## src/rtl/serpent_encrypt_core.sv

```systemverilog
// serpent_encrypt_core: iterative Serpent block encryption, one round per clock.
//
// The 128-bit state X is held as four 32-bit bitslice words. Word 0 is the least
// significant bit of each S-box nibble. Round keys are fetched from an external
// key-schedule store through o_key_index / i_key_word_*.
//
// Ports:
//   i_clk, i_rst          clock (rising edge), asynchronous active-high reset
//   i_valid, o_ready      plaintext handshake
//   i_data_word_0..3      plaintext bitslice words
//   o_key_index           subkey index requested (0..32 while running, else 0)
//   i_key_word_0..3       subkey K[o_key_index], valid combinationally
//   o_valid, i_ready      ciphertext handshake
//   o_data_word_0..3      ciphertext bitslice words (always the state register)
//
// Configuration macro: SERPENT_ENC_BACKTOBACK_EN
//   When defined, a new plaintext may be loaded on the same edge that the
//   ciphertext is consumed, skipping IDLE (one block per 34 cycles).
//   When undefined, every block returns through IDLE (one block per 35 cycles).
module serpent_encrypt_core (
  input  logic        i_clk,
  input  logic        i_rst,
  input  logic        i_valid,
  output logic        o_ready,
  input  logic [31:0] i_data_word_0,
  input  logic [31:0] i_data_word_1,
  input  logic [31:0] i_data_word_2,
  input  logic [31:0] i_data_word_3,
  output logic [5:0]  o_key_index,
  input  logic [31:0] i_key_word_0,
  input  logic [31:0] i_key_word_1,
  input  logic [31:0] i_key_word_2,
  input  logic [31:0] i_key_word_3,
  output logic        o_valid,
  input  logic        i_ready,
  output logic [31:0] o_data_word_0,
  output logic [31:0] o_data_word_1,
  output logic [31:0] o_data_word_2,
  output logic [31:0] o_data_word_3
);

  typedef enum logic [1:0] {StIdle, StRun, StDone} state_e;

  localparam logic [5:0] SboxOnlyRound = 6'd31;
  localparam logic [5:0] FinalKeyRound = 6'd32;

  // Forward S-boxes S0..S7, entry 0 in the top nibble.
  localparam logic [63:0] SboxTbl [8] = '{
    64'h38F1A65BED42709C,
    64'hFC27905A1BE86D34,
    64'h86793CAFD1E40B52,
    64'h0FB8C963D124A75E,
    64'h1F83C0B6254A9E7D,
    64'hF52B4A9C03E8D671,
    64'h72C5846BE91FD3A0,
    64'h1DF0E82B74CA9356
  };

  function automatic logic [31:0] rol32(input logic [31:0] x, input int unsigned n);
    return (x << n) | (x >> (32 - n));
  endfunction

  // Bitsliced S-box: bit i of words 3..0 forms nibble i.
  function automatic logic [127:0] sbox_fwd(input logic [2:0] idx, input logic [127:0] x);
    logic [127:0] y;
    logic [3:0]   nib;
    logic [63:0]  row;
    y = '0;
    for (int i = 0; i < 32; i++) begin
      nib = {x[96+i], x[64+i], x[32+i], x[i]};
      row = SboxTbl[idx] << {nib, 2'b00};
      {y[96+i], y[64+i], y[32+i], y[i]} = row[63:60];
    end
    return y;
  endfunction

  function automatic logic [127:0] lt_fwd(input logic [127:0] x);
    logic [31:0] a0, a1, a2, a3;
    a0 = rol32(x[31:0], 13);
    a2 = rol32(x[95:64], 3);
    a1 = x[63:32] ^ a0 ^ a2;
    a3 = x[127:96] ^ a2 ^ (a0 << 3);
    a1 = rol32(a1, 1);
    a3 = rol32(a3, 7);
    a0 = a0 ^ a1 ^ a3;
    a2 = a2 ^ a3 ^ (a1 << 7);
    a0 = rol32(a0, 5);
    a2 = rol32(a2, 22);
    return {a3, a2, a1, a0};
  endfunction

  state_e       r_state, w_state_next;
  logic [127:0] r_x, w_x_next;
  logic [5:0]   r_round, w_round_next;
  logic [127:0] w_key, w_plain, w_keyed, w_sboxed, w_mixed;

  assign w_key    = {i_key_word_3, i_key_word_2, i_key_word_1, i_key_word_0};
  assign w_plain  = {i_data_word_3, i_data_word_2, i_data_word_1, i_data_word_0};
  assign w_keyed  = r_x ^ w_key;
  // Round r uses S-box r mod 8; round 31 lands on S7 naturally.
  assign w_sboxed = sbox_fwd(r_round[2:0], w_keyed);
  assign w_mixed  = lt_fwd(w_sboxed);

  always_comb begin
    w_state_next = r_state;
    w_x_next     = r_x;
    w_round_next = r_round;
    o_ready      = 1'b0;
    o_valid      = 1'b0;
    o_key_index  = 6'd0;
    unique case (r_state)
      StIdle: begin
        o_ready = 1'b1;
        if (i_valid) begin
          w_x_next     = w_plain;
          w_round_next = 6'd0;
          w_state_next = StRun;
        end
      end
      StRun: begin
        o_key_index = r_round;
        if (r_round == FinalKeyRound) begin
          w_x_next     = w_keyed;
          w_state_next = StDone;
        end else begin
          w_x_next     = (r_round == SboxOnlyRound) ? w_sboxed : w_mixed;
          w_round_next = r_round + 6'd1;
        end
      end
      StDone: begin
        o_valid = 1'b1;
`ifdef SERPENT_ENC_BACKTOBACK_EN
        o_ready = i_ready;
        if (i_ready) begin
          w_round_next = 6'd0;
          if (i_valid) begin
            w_x_next     = w_plain;
            w_state_next = StRun;
          end else begin
            w_state_next = StIdle;
          end
        end
`else
        if (i_ready) begin
          w_round_next = 6'd0;
          w_state_next = StIdle;
        end
`endif
      end
      default: w_state_next = StIdle;
    endcase
  end

  always_ff @(posedge i_clk or posedge i_rst) begin
    if (i_rst) begin
      r_state <= StIdle;
      r_x     <= '0;
      r_round <= 6'd0;
    end else begin
      r_state <= w_state_next;
      r_x     <= w_x_next;
      r_round <= w_round_next;
    end
  end

  assign o_data_word_0 = r_x[31:0];
  assign o_data_word_1 = r_x[63:32];
  assign o_data_word_2 = r_x[95:64];
  assign o_data_word_3 = r_x[127:96];

endmodule

```

## config.mk

```make
export PLATFORM = ihp-sg13g2
export DESIGN_NAME = serpent_encrypt_core
export DESIGN_NICKNAME = d
export VERILOG_FILES = /design/src/rtl/serpent_encrypt_core.sv
export SDC_FILE = /design/constraint.sdc
export NUM_CORES = 2
export LEC_CHECK = 0
export ABC_AREA = 1
export BUFFER_PORTS_ARGS = -buffer_cell sg13g2_buf_2
export CORE_ASPECT_RATIO = 1.1
export CORE_MARGIN = 18
export CORE_UTILIZATION = 36
export CTS_CLUSTER_SIZE = 4
export DETAILED_ROUTE_END_ITERATION = 10
export PLACE_DENSITY = 0.54
export SYNTH_ARGS = -nofsm -noshare
export SYNTH_HDL_FRONTEND = slang
export SYNTH_SLANG_ARGS = --single-unit
```

## constraint.sdc

```tcl
create_clock -name i_clk -period 5.1 [get_ports i_clk]
set_input_delay 1.53 -clock i_clk [delete_from_list [all_inputs] [get_ports i_clk]]
set_output_delay 1.53 -clock i_clk [all_outputs]
set_load 0.03 [all_outputs]
```

# Yosys cells after proc, flatten, opt, wreduce, memory -nomap -nowiden
# Memories as Yosys holds them, arrays and structs flattened.
# Cells that the tools add are included.
# Widths: inputs -> output; s select.
dict set report word_totals {
  register_bits 136
  latch_bits 0
  ram_bits 0
  rom_bits 512
  inputBits 260
  out_inout_bits 136
  n_memories 1
}
dict set report op_classes {
  n_addsub 1
  multipliers 0
  div_mod_pow 0
  n_lt_le_gt_ge 1
  eq_ne 8
  n_shift 32
  muxes 17
  bitwise_logic 16
  reduce_logical 6
}
# name depth word_bits read_ports rd_ports_with_merged_regs write_ports line
set mem_list {}
lappend mem_list {{(no name shown)} 8 64 1 0 0 71} ;# row = SboxTbl[idx] << {nib, 2'b00};
# operator n
set op_table {}
lappend op_table {{$shl 64x6->64} 32}
lappend op_table {{$mux 128} 3}
lappend op_table {{$pmux 128 s2} 1}
lappend op_table {{$xor 32x32->32} 8}
lappend op_table {{$mux 64} 2}
lappend op_table {{$xor 128x128->128} 1}
lappend op_table {{$or 32x1->32} 1}
lappend op_table {{$or 32x13->32} 1}
lappend op_table {{$or 32x22->32} 1}
lappend op_table {{$or 32x3->32} 1}
lappend op_table {{$or 32x5->32} 1}
lappend op_table {{$or 32x7->32} 1}
lappend op_table {{$mux 6} 4}
lappend op_table {{$pmux 6 s3} 1}
lappend op_table {{$ne 2x2->1 const B} 4}
lappend op_table {{$add 6x1->6 const B} 1}
lappend op_table {{$eq 6x5->1 const B} 1}
lappend op_table {{$eq 6x6->1 const B} 1}
lappend op_table {{$mux 2} 3}
lappend op_table {{$pmux 2 s3} 1}
lappend op_table {{$ge 4x4->1 const B} 1}
lappend op_table {{$not 3->4} 1}
lappend op_table {{$reduce_and 4->1} 1}
lappend op_table {{$reduce_and 3->1} 1}
lappend op_table {{other kinds (7)} 8}

# Logic depth before layout (Yosys ltp)
dict set report logic_depth {
  ltp_word 15
  ltp_mapped 26
  depth_no_buf 22
}

# Least setup slack after synthesis
# Ideal clock, no wire load.
dict set report synth_timing {
  path_type {input -> register}
  from {in i_key_word_0[7]}
  to {reg r_x[16]}
  t_arrival_ns 2.848
  required_ns 4.975
  path_slack_ns 2.127
  stages 15
  path_buffers 3
  path_cell_list {xnor2_1 buf_2 buf_4 buf_4 a21oi_1 o21ai_1 nand3_1 nand3_1 nand2_1 xnor2_1 xnor2_1 xnor2_1 nand2_1 nand3_1 a21oi_1}
}
dict set report synth_via {
  elab_chain_cells 11
}
# element line
set synth_rtl {}
lappend synth_rtl {{from (decl)} 30} ;# input logic [31:0] i_key_word_0,
lappend synth_rtl {{$xor 128x128->128} 99} ;# assign w_keyed = r_x ^ w_key;
lappend synth_rtl {{$shl 64x6->64} 71}
lappend synth_rtl {{$or 32x3->32} 60} ;# return (x << n) | (x >> (32 - n));
lappend synth_rtl {{$xor 32x32->32} 81} ;# a1 = x[63:32] ^ a0 ^ a2;
lappend synth_rtl {{$or 32x1->32} 60}
lappend synth_rtl {{$xor 32x32->32 (2 in a row)} 85} ;# a0 = a0 ^ a1 ^ a3;
lappend synth_rtl {{$or 32x5->32} 60}
lappend synth_rtl {{$mux 128} 126} ;# w_x_next = (r_round == SboxOnlyRound) ? w_sboxed : w_mixed;
lappend synth_rtl {{$mux 128} 122} ;# if (r_round == FinalKeyRound) begin
lappend synth_rtl {{$pmux 128 s2} 111} ;# unique case (r_state)
lappend synth_rtl {{to (signal assigned)} 161} ;# r_x <= w_x_next;
lappend synth_rtl {{to (decl)} 93} ;# logic [127:0] r_x, w_x_next;
# Every way passes these cells.
# A chain may end at the register's enable or synchronous reset.

# Final worst setup path
dict set report layout_timing {
  from {reg r_round[2]}
  to {reg r_x[15]}
}
dict set report layout_via {
  elab_chain_cells 15
  word_cells_on_any_way 28
  classes_between {eq/ne (2); shift (8); mux (5); bitwise (12); memory (1)}
}
# element line
set layout_rtl {}
lappend layout_rtl {{from (decl)} 94} ;# logic [5:0] r_round, w_round_next;
lappend layout_rtl {{from (signal assigned)} 162} ;# r_round <= w_round_next;
lappend layout_rtl {{$not 3->4 (not written as such)} 71}
lappend layout_rtl {{$mem_v2 8x64} -}
lappend layout_rtl {{$mux 64 (2 in a row)} -}
lappend layout_rtl {{$shl 64x6->64} 71}
lappend layout_rtl {{$or 32x13->32} 60}
lappend layout_rtl {{$xor 32x32->32 (2 in a row)} 81}
lappend layout_rtl {{$or 32x1->32} 60}
lappend layout_rtl {{$xor 32x32->32 (2 in a row)} 85}
lappend layout_rtl {{$or 32x5->32} 60}
lappend layout_rtl {{$mux 128} 126}
lappend layout_rtl {{$mux 128 (*)} 122}
lappend layout_rtl {{$pmux 128 s2 (*)} 111}
# Mark *: on every way between the ends. The rest lies on a longest branch, timed or not. The select of a mux whose other input is x is not followed.

==> reports/metrics.yaml <==
status: "complete, but fails checks"
violations: "fanout limit"
post-place-ws_ps: 1000
coreArea_um2: 176000
setup_viol: 0
hold_buffers: 0
antenna_left: 0
wl_per_cell_um: 46.3
fmax_mhz: 226
track_usage_pct: 19.2
post_synth_main_area_contributors: "nand2_1 20%, a21oi_1 13%, dfrbpq_1 10%, nand3_1 10%, o21ai_1 7.0%"
tns_ps: 0
cts_made_buffers: 49
hpwl_mm: 263
required_ps: 5280
drv_fanout: 1
num-fill-cells: 12382
drtPass1Iterations: 6
crit_path_max_fanout: 8
drtIter0Drc: 7498
cts_tree: "done"
die_y_um: 478
grt_antenna_before_repair: 0
worstPathArrival_ps: 4610
yosysUniqueCellTypes: 33
initial_core_util_pct: 36.3
grt-ovfl-total: 0
clockBufferDepth: 3
dieArea_um2: 209000
drt-metal2-wl_mm: 110
maxCapViolations: 0
syn-cell-area_um2: 63900
clk_latency_ps: 340
synth_top_cell_by_area: "nand2_1"
htreeDepth: 5
grt_start_max_net_pins: 17
via_per_inst: 7.52
hold_path.class: "reg2reg"
ff_latch_area_um2: 6660
start_kind: "flop"
diodes: 0
layout_common_cells: "1794 x nand2_1, 935 x a21oi_1, 759 x buf_1"
grt_pass1_wl_mm: 428
routabilityCongestion: 0.737
num_vias: 52444
max_slew_margin_pct: 44.2
hold_viol: 0
rr_worst_depth: 16
fin_ws_ps: 672
metal3_length_mm: 141
yosys_warnings: 1
rsz0062_at_grt: "false"
synth_area_per_cell_um2: 9.98
syn_nets: 6658
numPortBuffers: 395
nWellTaps: 0
nets: 7232
drc: 0
fin_crit_sh_pct: 86.8
cts-root-buf: "buf_16"
worstMarginPinSlew_ps: 1400
dieWidth_um: 438
worst-setup-path-type: "reg2reg"
clock-sinks: 136
drv_slew: 0
finalWirelength_mm: 323
drive_gt1_share_pct: 10.6
ys_seq_area_share_pct: 10.4
synth_top_area_share_pct: 20.4
critPathSlowestCell: "nand3_1"
wl_metal4_mm: 58.4
path_clk_slew_ps: 20
ys_seq_elements: 136
postCtsSetupRepairBufs: 0
fin_skew_ps: 34.6
layout_commonest_cell: "nand2_1"
whs_path_depth: 2
min_period_ps: 4430
grt_pass1_vias: 45906
io_pins: 396
multi_input_area_um2: 46700
cpPeakStageDelay_ps: 500
synthCells: 6398
cts_repair_resize_count: 0
syn2layout_area_growth_pct: 5.13
std_cell_rows: 116
endpoint_kind: "flop"
crit_chain: "buf_1 > buf_1 > nand3_1 > nand2_2 > buf_1 > nand2_1 > a21oi_1 > nand2_1 > nand3_1 > nand2_1 > xnor2_1 > xnor2_1 > xnor2_1 > nand2b_1 > nand3_1 > a21oi_1"
final timing paths:
| check | from | slack (ps) | to |
|---|---|---|---|
| worst max-delay path | r_round[2]$_DFFE_PP0P_ | 670 | r_x[15]$_DFFE_PP0P_ |
| worst min-delay path | r_x[53]$_DFFE_PP0P_ | 320 | r_x[53]$_DFFE_PP0P_ |
| worst max register to register | r_round[2]$_DFFE_PP0P_ | 670 | r_x[15]$_DFFE_PP0P_ |
| worst min register to register | r_x[53]$_DFFE_PP0P_ | 320 | r_x[53]$_DFFE_PP0P_ |
| max in group asynchronous | i_rst | 2440 | r_x[39]$_DFFE_PP0P_ |
| min in group asynchronous | i_rst | 1770 | r_x[102]$_DFFE_PP0P_ |
Yosys cell counts:
cell type,instances
a21o_1,16
xor2_1,100
buf_8,119
nor3_1,35
dfrbpq_1,136
inv_8,5
nand2_1,1794
o21ai_1,496
nor2_2,35
nand2b_2,2
nor2b_1,52
buf_2,236
nand3b_1,20
inv_1,255
inv_2,21
nand2_2,142
nand2b_1,69
xnor2_1,170
buf_1,234
nor4_1,1
and2_1,7
a21oi_2,16
nor2_1,447
buf_4,86
and3_1,2
a21oi_1,935
nand4_1,3
nand3_1,715
buf_16,19
nor2b_2,2
a221oi_1,125
a22oi_1,95
inv_4,8
stage by stage:
stage          util (%)  hold WS (ps)  area [µm²]  std cells
2_1_floorplan         -           278       63900       6398
3_3_place_gp       36.9           293       64900       6921
3_5_place_dp       36.9           309       64900       6921
4_1_cts            38.2           318       67100       6978
5_1_grt            38.2           338       67100       6978
6_report           38.2           318       67100       6978
flip-flops by register name (all words and copies together) (netlist names):
register	cells
r_round	6
r_state	2
r_x	128
routing by layer:
metal | vias up | GRT usage [%] | share of wire [%]
Metal5 | - | 1.87 | 4.3
Metal4 | 763 | 5.92 | 18
Metal3 | 5300 | 31.4 | 44
Metal2 | 23946 | 38.7 | 34
Metal1 | 22435 | - | -
critical path, delay by kind of cell (launching register included):
kind | cells | cell delay [ps]
AOI/OAI and AO/OA | 2 | 240
DFF | 1 | 400
and+or+nand+nor | 8 | 1940
buffers and inverters | 3 | 1000
xor gates and xnor gates | 3 | 670
cells by family after synthesis:
kind of cell	count (synthesis)	synth area share, %
simple gates	3326	41.6
buf+inv	983	16.4
xor+xnor	270	6.14
flops	136	10.4
compound gates	1683	25.5
area by class of cell:
class | instances | share of cell area, %
clock inverter | 8 | 0.0649
sequential | 136 | 9.92
inverter | 289 | 2.56
multi-input combinational | 5279 | 69.6
timing repair buffer | 1217 | 14.5
clock buffer | 49 | 3.31
Power is not shown: default switching activity piles up to over one toggle a cycle in this logic, so the estimate is an artifact.
